`src/rtl/register_32.sv`:
```
// register_32: general-purpose datapath register (GP regs, PC, IR, MAR, ...).
// Captures the shared bus value when regIn is high at a rising clock edge and
// drives the stored value continuously toward the bus multiplexer input.
// clr is a synchronous, active-high clear and takes priority over a load.
module register_32 #(
  parameter int unsigned      WIDTH       = 32,
  parameter logic [WIDTH-1:0] RESET_VALUE = '0
) (
  input  logic             clk,
  input  logic             clr,
  input  logic             regIn,
  input  logic [WIDTH-1:0] busMuxOut,
  output logic [WIDTH-1:0] busMuxIn_in
);

  logic [WIDTH-1:0] q_q;
  logic [WIDTH-1:0] q_d;

  // Next-value selection: clear beats load, otherwise hold the stored value.
  always_comb begin
    q_d = q_q;
    if (clr) begin
      q_d = RESET_VALUE;
    end else if (regIn) begin
      q_d = busMuxOut;
    end
  end

  // Storage element; all state changes happen on the rising edge only.
  always_ff @(posedge clk) begin
    q_q <= q_d;
  end

  // The output is the stored value only, so there is no combinational path
  // from busMuxOut or regIn to busMuxIn_in.
  assign busMuxIn_in = q_q;

endmodule

```
`config.mk`:
```
export PLATFORM = asap7
export DESIGN_NAME = register_32
export DESIGN_NICKNAME = d
export VERILOG_FILES = /design/src/rtl/register_32.sv
export SDC_FILE = /design/constraint.sdc
export NUM_CORES = 1
export LEC_CHECK = 0
export ABC_AREA = 1
export BUFFER_PORTS_ARGS = -buffer_cell BUFx2_ASAP7_75t_R
export CAP_MARGIN = 0
export CORE_AREA = 0.8 0.8 8 8.2
export CORNER = WC
export DETAILED_ROUTE_END_ITERATION = 10
export DIE_AREA = 0 0 8.8 9
export PLACE_DENSITY = 0.85
export REMOVE_ABC_BUFFERS = 1
export SYNTH_ARGS = -nofsm -noshare
export SYNTH_HDL_FRONTEND = slang
export SYNTH_SLANG_ARGS = --single-unit
```
`constraint.sdc`:
```
# times in ps, capacitances in fF
create_clock -name clk -period 200 [get_ports clk]
set_input_delay 10 -clock clk [delete_from_list [all_inputs] [get_ports clk]]
set_output_delay 10 -clock clk [all_outputs]
set_load 2 [all_outputs]
```
==> metrics.md, run 1 <==
| Metric | Value |
|---|---|
| Non-filler cells, final | `393` |
| Max-cap violations | `0` |
| Final core utilization | `78.0%` |
| FF-to-FF Start | `busMuxIn_in[16]$_SDFFE_PP0P_` |
| Worst-Margin Slew | `105 ps` |
| TritonCTS clock tree | `done` |
| Uppermost layer routed | `M5` |
| Die footprint | `79.2 sq um` |
| Min Tclk post-route | `231 ps` |
| DP HPWL | `290 microns` |
| Buf/Inv on CP | `2` |
| Worst path top cell family by delay | `flip-flops` |
| Root buffer cell | `BUFx2` |
| Critical Path End Type | `output port` |
| Power per cell area | `8700 nW/um^2` |
| Num CTS Buffers | `5` |
| Avg Cell Area, Syn | `0.146 sq um` |
| Yosys warns | `1` |
| DRT Pass-1 Iters | `2` |
| Critical path required time | `190 ps` |
| M2 wire length | `160 microns` |
| HP Start | `clr` |
| Inserted Diodes | `0` |
| Share of layout cells above drive strength 1 | `70.5%` |
| RSZ-0062 raised after global routing | `yes` |
| DR vias | `1,936` |
| Crit share post-route | `116%` |
| Die Height | `9 microns` |
| Routed M4 length | `38 microns` |
| Final Worst Setup Slack | `-31.4 ps` |
| Design Power | `0.000355 W` |
| Post-route ant nets | `0` |
| First-pass GRT wire length | `873 microns` |
| Fmax | `4.32 GHz` |
| Worst reg-to-reg setup slack | `-11 ps` |
| DR vias/cell | `4.93` |
| DRT iter0 DRCs | `14` |
| Worst Hold Class | `primary input to register` |
| Fin. Hold Viols | `0` |
| Area contributors post-synth | `DFFHQNx1, NAND2x2, AOI21x1` |
| Placed Cells | `285` |
| Synthesized instance count | `172` |
| Core ar. | `52.4 sq um` |
| Io pins | `67` |
| R2R depth | `5` |
| Post-synthesis sequential element count | `32` |
| LEAKAGE | `626 nW` |
| Worst-path clk slew | `45 ps` |
| CP Max Fanout | `2` |
| PortBufs | `66` |
| CP startpoint | `busMuxIn_in[0]$_SDFFE_PP0P_` |
| Area leader, netlist | `DFFHQNx1` |
| Worst R2R End | `busMuxIn_in[16]$_SDFFE_PP0P_` |
| Yosys top cell area share | `37.2%` |
| Clk sinks | `32` |
| Slowest Stage Delay on Critical Path | `103 ps` |
| FILL cells | `230` |
| Die Wd | `8.80 microns` |
| Cell count of the worst hold path | `4` |
| Sequential cell area fraction in the yosys report | `37.2%` |
| Netlist cell types | `12` |
| Largest net degree at the start of global routing | `33` |
| Hold Path End | `busMuxIn_in[10]$_SDFFE_PP0P_` |
| Clock tree buffer depth | `2` |
| Final Wtd Congestion | `0.507` |
| Arr. time, crit path | `221 ps` |
| Clock skew | `0 ps` |
| Final setup fails | `36` |
| Final Instance Area | `40.8 sq um` |
| Nets | `373` |
| Max_slew headroom | `67.1%` |
| Largest register FFs | `32` |
| Starting Density | `48.0%` |
| Area after DPL | `30.3 sq um` |
| Critical-path top delay cell | `DFFHQNx1` |
| Hold Slack | `14.1 ps` |
| Wire per inst | `1.33 microns` |
| Total congestion overflow | `0` |
| Max-slew violation count | `0` |
| Failing checks | `setup timing` |
| Vias in the first global route | `2,139` |
| Worst skew pair latency | `73 ps` |
| Synthesized area | `25.1 sq um` |
| Rows | `27` |
| Routed WL | `522 microns` |
| Total GRT Usage | `8.84%` |
| H-tree levels | `2` |
| CP cell instances | `INVx4 -> BUFx6f` |
| Maximum VDD drop | `2.38 mV` |
| Layout Area Growth over Synthesis | `62.7%` |
| Crit start category | `register` |
| CP Class | `register to output port` |
| DRC Markers | `0` |
| Status | `finished with violations` |
| M3 WL | `297 microns` |
-- worst max path at each step --
| stage | endpoint | depth (start not counted) |
|---|---|---|
| detailed placement | busMuxIn_in[31]$_SDFFE_PP0P_ | 4 |
| global route | busMuxIn_in[0] | 2 |
| floorplan | busMuxIn_in[29]$_SDFFE_PP0P_ | 3 |
| CTS | busMuxIn_in[10] | 2 |
| finish | busMuxIn_in[0] | 2 |
| global placement | busMuxIn_in[31]$_SDFFE_PP0P_ | 4 |
-- what timing repair did --
action | in CTS | in global routing
pin swaps | 0 | 0
setup buffers | 32 | 14
hold buffers | 66 | 0
hold endpoints to repair | 32 | 0
gates resized for setup | 91 | 29
gates cloned | 0 | 0
setup endpoints to repair | 32 | 58
-- cells in the final DEF (no fill, tap or decap) --
cell      synthesis  layout
BUFx6f            3      34
INVx4            29      29
AOI21x1          32      32
INVx2             1       1
BUFx4f            0       3
DFFHQNx1         32      32
INVx11            1       1
BUFx2             1     114
NAND2x2          30      30
BUFx3             3      27
NAND2x1          34      34
INVx1             2       2
-- worst reg2reg max path, delay by kind of cell (launching register included) --
| family | cells | stage delay [ps] |
|---|---|---|
| AO/OA/AOI/OAI | 1 | 18 |
| buffers and inverters | 3 | 68 |
| AND/OR/NAND/NOR | 1 | 12 |
| flip-flops | 1 | 97 |
-- layer usage --
layer / vias to the layer above / GRT usage, %
M4: 41 / 4.07
M3: 78 / 20.9
M5: 0 / 2.91
M7: - / 0
M2: 982 / 14.8
M1: 835 / -
M6: 0 / 0
-- where the power goes --
part / switching (W) / leakage [nW] / internal (W)
sequential: 0.00000704 / 87.9 / 0.000157
combinational: 0.0000501 / 530 / 0.0000598
clock: 0.0000465 / 8.49 / 0.0000345
total: 0.000104 / 626 / 0.000251
-- cells by family after synthesis --
kind of cell / after synthesis / synth area share [%]
flip-flops: 32 / 37.2
AO/OA/AOI/OAI: 32 / 14.9
AND/OR/NAND/NOR: 64 / 29.3
buffers and inverters: 44 / 18.7
-- synthesized netlist by cell type --
| library cell | n |
|---|---|
| NAND2x1 | 34 |
| BUFx6f | 3 |
| AOI21x1 | 32 |
| INVx11 | 1 |
| BUFx3 | 3 |
| INVx2 | 1 |
| INVx4 | 29 |
| INVx1 | 2 |
| DFFHQNx1 | 32 |
| BUFx2 | 1 |
| BUFx12f | 4 |
| NAND2x2 | 30 |
-- through the flow --
step,setup WS (ps),setup TNS [ps]
2_1_floorplan,33.8,0
3_3_place_gp,12.9,0
3_5_place_dp,10.3,0
4_1_cts,-29.7,-839
5_1_grt,-46.4,-1295
6_report,-31.4,-833
-- cell type report --
class	instances	area [sq um]	share of cell area [%]
inverters	33	2.87	7.03
well taps	54	1.57	3.86
flip-flops and latches	32	9.33	22.8
multi-input cells	96	11.1	27.1
clock buffers	8	0.627	1.54
repair buffers	170	15.4	37.6
No activity file was read; power rests on OpenSTA's default activity.
==> run 2: changes to the inputs <==
HOLD_SLACK_MARGIN = 10.0   (was not set)
SETUP_SLACK_MARGIN = 30.0   (was not set)
==> run 2 against run 1 <==
  * The run still ends with setup timing unresolved
  * First-iteration DRC count down 36%
  * Sequential share of layout area down 1.9 points
  * Flip-flop and latch count unchanged
  * Design area up 8.9%
  * Sequential power about the same
  * Hold slack worse by 0.77 ps
  * Fmax down 1.3%
  * Wire length up 18%
  * Global-route usage unchanged
  * Largest power group unchanged
==> metrics.md, run 2 (synthesis gave the netlist of run 1 again) <==
| Metric | Value |
|---|---|
| Vias in the first global route | `2,139 (unchanged)` |
| Routed WL | `614 microns (+18%)` |
| Num CTS Buffers | `5 (unchanged)` |
| Final setup fails | `49 (+36%)` |
| Power per cell area | `8440 nW/um^2 (-3.0%)` |
| Worst reg-to-reg setup slack | `-15 ps (-4 ps)` |
| Commonest non-fill, non-tap cell in the layout | `BUFx2` |
| Worst-Margin Slew | `114 ps (+9.14 ps)` |
| Largest register FFs | `32 (unchanged)` |
| R2R depth | `5 (unchanged)` |
| Largest net degree at the start of global routing | `33 (unchanged)` |
| Min Tclk post-route | `235 ps (+3.16 ps)` |
| Total GRT Usage | `8.84% (unchanged)` |
| Status | `finished with violations` |
| PortBufs | `66 (unchanged)` |
| Commonest cells after routing, fill and taps aside | `BUFx2, BUFx6f, NAND2x1` |
| Final Wtd Congestion | `0.507 (unchanged)` |
| DR vias/cell | `5.03 (+2.0%)` |
| Die footprint | `79.2 sq um (unchanged)` |
| Max-slew violation count | `0 (unchanged)` |
| Clk sinks | `32 (unchanged)` |
| Final Worst Setup Slack | `-34.6 ps (-3.16 ps)` |
| First-pass GRT wire length | `873 microns (unchanged)` |
| M2 wire length | `190 microns (+19%)` |
| Nets | `394 (+5.6%)` |
| Fin. Hold Viols | `0 (unchanged)` |
| Max-cap violations | `0 (unchanged)` |
| Crit start category | `register` |
| Rows | `27 (unchanged)` |
| Worst Hold Class | `primary input to register` |
| Root buffer cell | `BUFx2` |
| Pre-CTS WS | `10.3 ps (unchanged)` |
| Maximum VDD drop | `2.66 mV (+11%)` |
| Wire per inst | `1.48 microns (+12%)` |
| DRT iter0 DRCs | `9 (-5)` |
| DRT Pass-1 Iters | `2 (unchanged)` |
| Die Wd | `8.80 microns (unchanged)` |
| Arr. time, crit path | `225 ps (+3 ps)` |
| Worst skew pair latency | `74 ps (about the same)` |
| DRC Markers | `0 (unchanged)` |
| Io pins | `67 (unchanged)` |
| CP Max Fanout | `2 (unchanged)` |
| LEAKAGE | `745 nW (+19%)` |
| Worst R2R End | `busMuxIn_in[10]$_SDFFE_PP0P_` |
| DR vias | `2,081 (+7.5%)` |
| Routed M4 length | `42 microns (+11%)` |
| Failing checks | `setup timing` |
| Fmax | `4.26 GHz (-1.3%)` |
| DP HPWL | `290 microns (unchanged)` |
| H-tree levels | `2 (unchanged)` |
| RSZ-0062 raised after global routing | `yes` |
| Final Instance Area | `44.5 sq um (+8.9%)` |
| Area after DPL | `30.3 sq um (unchanged)` |
| Post-route ant nets | `0 (unchanged)` |
| Total congestion overflow | `0 (unchanged)` |
| Clock skew | `0 ps (unchanged)` |
| M3 WL | `354 microns (+19%)` |
| Max_slew headroom | `64.3% (-2.9 points)` |
| Critical path required time | `190 ps (about the same)` |
| CP startpoint | `busMuxIn_in[0]$_SDFFE_PP0P_` |
| Layout Area Growth over Synthesis | `77.1%` |
| Clock tree buffer depth | `2 (unchanged)` |
| Worst-path clk slew | `44 ps (about the same)` |
| Core ar. | `52.4 sq um (unchanged)` |
| CP Class | `register to output port` |
| Critical Path End Type | `output port` |
| TritonCTS clock tree | `done` |
| FF-to-FF Start | `busMuxIn_in[10]$_SDFFE_PP0P_` |
| Share of layout cells above drive strength 1 | `72.2% (+1.7 points)` |
| Die Height | `9 microns (unchanged)` |
| Starting Density | `48.0% (unchanged)` |
| Crit share post-route | `117% (+1.6 points)` |
| Inserted Diodes | `0 (unchanged)` |
| Crit path to | `busMuxIn_in[0]` |
==> run 2: changes by cell type in the layout (fill, tap and decap cells not counted) <==
cell	previous run	this run
BUFx4f	3	2
BUFx3	27	13
BUFx2	114	118
BUFx6f	34	66
==> run 2: area by class of cell <==
| cell class | count | area [sq um] |
|---|---|---|
| fill | 203 | 7.90 |
| clock buffer | 8 | 0.627 |
| multi-input combinational | 96 | 11.1 |
| sequential | 32 | 9.33 |
| inverter | 33 | 2.87 |
| timing repair buffer | 191 | 19.0 |
| tap | 54 | 1.57 |
==> run 2: how the worst min path moves through the flow <==
stage                                   endpoint  depth (start not counted)     startpoint
global route        busMuxIn_in[16]$_SDFFE_PP0P_                          5  busMuxOut[16]
detailed placement  busMuxIn_in[24]$_SDFFE_PP0P_                          3  busMuxOut[24]
global placement    busMuxIn_in[17]$_SDFFE_PP0P_                          3  busMuxOut[17]
CTS                 busMuxIn_in[24]$_SDFFE_PP0P_                          5  busMuxOut[24]
floorplan            busMuxIn_in[0]$_SDFFE_PP0P_                          1            clr
finish              busMuxIn_in[16]$_SDFFE_PP0P_                          5  busMuxOut[16]
==> run 2: critical path: stages, from the launching register on <==
cell      delay, ps
DFFHQNx1        104
INVx4            20
BUFx6f           26
==> run 2: report_power, final <==
part           switching, W  internal (W)  total (W)  leakage (nW)
Clock             0.0000488     0.0000345  0.0000833          8.49
Combinational     0.0000544     0.0000730   0.000128           648
Sequential       0.00000716      0.000157   0.000164          87.9
Total              0.000110      0.000264   0.000375           745
==> run 2: per-stage QoR <==
step                      util (%)  std cells  hold slack (ps)  total power (W)  setup TNS, ps
after CTS                     76.9        391             10.7         0.000353           -839
final                         84.9        414             13.4         0.000375          -1087
after detailed placement      57.8        285             48.7         0.000239              0
after floorplan                  -        161             1.32         0.000207              0
after global routing          84.9        414             9.94         0.000386          -1544
after global placement        57.8        285             48.0         0.000238              0
==> run 2: layer usage <==
metal / up-vias / track usage, % / part of all wire, %
M3: 98 / 20.9 / 58
M1: 877 / - / -
M4: 41 / 4.07 / 6.8
M7: - / 0 / 0
M5: 0 / 2.91 / 4.2
M2: 1065 / 14.8 / 31
M6: 0 / 0 / 0
==> run 2: repair_timing <==
item                                   CTS  global route
resized for setup                       91            96
pin swaps                                0             3
endpoints found under the hold margin   32            16
cloned                                   0             0
setup buffers                           32            14
setup endpoints to repair               32            64
hold buffers                            66            10
==> run 3: changes to the inputs <==
==> constraint.sdc (replaced) <==
# times in ps, capacitances in fF
create_clock -name clk -period 200 [get_ports clk]
set_input_delay 20 -clock clk [delete_from_list [all_inputs] [get_ports clk]]
set_output_delay 20 -clock clk [all_outputs]
set_load 2 [all_outputs]
==> run 3 against run 2 <==
  * The run still ends with setup timing unresolved
  * Wire length shrank 11%
  * Combinational power is 9% lower
  * Design area down 5.9%
  * Largest cell class unchanged
  * Largest power group unchanged
==> metrics.md, run 3 (synthesis gave the netlist of run 1 again) <==
| Metric | Value |
|---|---|
| Status | `finished with violations` |
| Failing checks | `setup timing` |
| H-tree levels | `2 (unchanged)` |
| Io pins | `67 (unchanged)` |
| Max-cap violations | `0 (unchanged)` |
| Worst-path clk slew | `41 ps (-3 ps)` |
| Switching share of power | `29.4% (-0.031 points)` |
| Buf/Inv on CP | `2 (unchanged)` |
| DRT Pass-1 Iters | `2 (unchanged)` |
| Fmax | `4.18 GHz (-2.1%)` |
| DRC Markers | `0 (unchanged)` |
| RSZ-0062 raised after global routing | `yes` |
| Total congestion overflow | `0 (unchanged)` |
| Commonest cells after routing, fill and taps aside | `BUFx2, BUFx6f, NAND2x1` |
| Routed WL | `548 microns (-11%)` |
| Rows | `27 (unchanged)` |
| Arr. time, crit path | `219 ps (-5 ps)` |
| Die footprint | `79.2 sq um (unchanged)` |
| Worst Hold Class | `primary input to register` |
| CP cell instances | `INVx4 -> BUFx6f` |
| Crit share post-route | `120% (+2.5 points)` |
| Final Worst Setup Slack | `-39.5 ps (-4.94 ps)` |
| Max-slew violation count | `0 (unchanged)` |
| Largest register FFs | `32 (unchanged)` |
| Worst-Margin Slew | `101 ps (-13.0 ps)` |
| CP Class | `register to output port` |
| Total GRT Usage | `8.43% (-0.42 points)` |
| DRT iter0 DRCs | `14 (+5)` |
| Clock Power Share | `18.2% (-4.0 points)` |
| Final Wtd Congestion | `0.496 (-2.2%)` |
| Clock tree buffer depth | `2 (unchanged)` |
| Share of layout cells above drive strength 1 | `70.8% (-1.4 points)` |
| First-pass GRT wire length | `835 microns (-4.4%)` |
| Critical Path End Type | `output port` |
| Vias in the first global route | `2,040 (-4.6%)` |
| CP Max Fanout | `2 (unchanged)` |
| Slowest Stage Delay on Critical Path | `99 ps (-5 ps)` |
| Internal power | `0.000242 W (-8.4%)` |
| Sw Pwr | `0.000101 W (-8.5%)` |
| Pre-CTS WS | `0.607 ps (-9.72 ps)` |
| Largest net degree at the start of global routing | `33 (unchanged)` |
| DP HPWL | `293 microns (+0.79%)` |
| FILL cells | `210 (+3.4%)` |
| Core ar. | `52.4 sq um (unchanged)` |
| Commonest non-fill, non-tap cell in the layout | `BUFx2` |
| Fin Setup TNS | `-1140 ps (-52.9 ps)` |
| Nets | `376 (-4.6%)` |
| Clock skew | `0 ps (unchanged)` |
| Final Instance Area | `41.8 sq um (-5.9%)` |
| Num CTS Buffers | `5 (unchanged)` |
| Crit start category | `register` |
| Critical path required time | `180 ps (-10 ps)` |
| Fin. Hold Viols | `0 (unchanged)` |
| Maximum VDD drop | `2.70 mV (+1.8%)` |
| DR vias | `1,963 (-5.7%)` |
| TritonCTS clock tree | `done` |
| Clk sinks | `32 (unchanged)` |
| Worst path top cell family by delay | `flip-flops` |
| Power share of the combinational group | `34.1% (about the same)` |
| Post-route ant nets | `0 (unchanged)` |
| Max_slew headroom | `68.3% (+4.1 points)` |
| Inserted Diodes | `0 (unchanged)` |
| Power per cell area | `8210 nW/um^2 (-2.7%)` |
| Root buffer cell | `BUFx2` |
| PortBufs | `66 (unchanged)` |
| Critical-path top delay cell | `DFFHQNx1` |
| DR vias/cell | `4.99 (-0.63%)` |
| Reg power frac | `47.7% (+4.0 points)` |
| Starting Density | `48.0% (unchanged)` |
| Wire per inst | `1.39 microns (-6.0%)` |
| Die Wd | `8.80 microns (unchanged)` |
| Die Height | `9 microns (unchanged)` |
| LEAKAGE | `675 nW (-9.3%)` |
| Area after DPL | `30.2 sq um (-0.19%)` |
| Layout Area Growth over Synthesis | `66.7%` |
| Min Tclk post-route | `239 ps (+4.94 ps)` |
| Final setup fails | `40 (-18%)` |
| Design Power | `0.000343 W (-8.5%)` |
| Worst skew pair latency | `70 ps (-4 ps)` |
==> run 3: changes by cell type in the layout (fill, tap and decap cells not counted) <==
cell / delta
BUFx6f: -17
BUFx2: -14
BUFx3: +10
INVx1: -1
INVx2: +1
==> run 3: final timing paths <==
check	startpoint	endpoint	slack, ps	cells past startpoint
setup / recovery	busMuxIn_in[9]$_SDFFE_PP0P_	busMuxIn_in[9]	-39	2
hold / removal	clr	busMuxIn_in[28]$_SDFFE_PP0P_	26	4
setup reg to reg	busMuxIn_in[24]$_SDFFE_PP0P_	busMuxIn_in[24]$_SDFFE_PP0P_	-17	5
hold reg to reg	busMuxIn_in[31]$_SDFFE_PP0P_	busMuxIn_in[31]$_SDFFE_PP0P_	104	3
==> run 3: through the flow <==
| stage | hold WS, ps | cells | utilization (%) |
|---|---|---|---|
| 4_1_cts | 20.5 | 383 | 75.7 |
| 6_report | 26.4 | 393 | 79.9 |
| 3_3_place_gp | 57.9 | 285 | 57.7 |
| 5_1_grt | 22.0 | 393 | 79.9 |
| 2_1_floorplan | 11.3 | 161 | - |
| 3_5_place_dp | 58.6 | 285 | 57.7 |
==> run 3: worst reg2reg max path: stages (launching register included) <==
cell and delay [ps]:
DFFHQNx1 98, INVx4 19, BUFx3 26, BUFx3 25, NAND2x2 12, AOI21x1 19
==> run 3: power by group through the flow <==
stage          Clock (W)  Combinational, W  Sequential, W
6_report       0.0000624          0.000117       0.000164
5_1_grt        0.0000685          0.000122       0.000164
4_1_cts        0.0000649          0.000105       0.000164
3_5_place_dp           0         0.0000690       0.000169
3_3_place_gp           0         0.0000683       0.000169
2_1_floorplan          0         0.0000381       0.000169
==> run 3: what timing repair did <==
action,in CTS,in global routing
hold buffers,65,0
setup buffers,28,10
endpoints found under the hold margin,32,0
endpoints found under the setup margin,32,64
pin swaps,0,3
gates resized for setup,93,64
==> run 3: area by class of cell <==
class	instances	area, sq um	share of cell area [%]
timing repair buffer	173	16.6	39.7
multi-input combinational	96	11.1	26.5
clock buffer	5	0.365	0.871
inverter	33	2.89	6.90
tap	54	1.57	3.76
sequential	32	9.33	22.3
==> run 3: routing by layer <==
metal | track usage [%] | up-vias | routed length (microns)
M6 | 0 | 0 | 0
M1 | - | 838 | -
M3 | 20.1 | 92 | 316
M7 | 0 | - | 0
M5 | 2.46 | 0 | 23
M4 | 3.76 | 39 | 37
M2 | 14.2 | 994 | 170
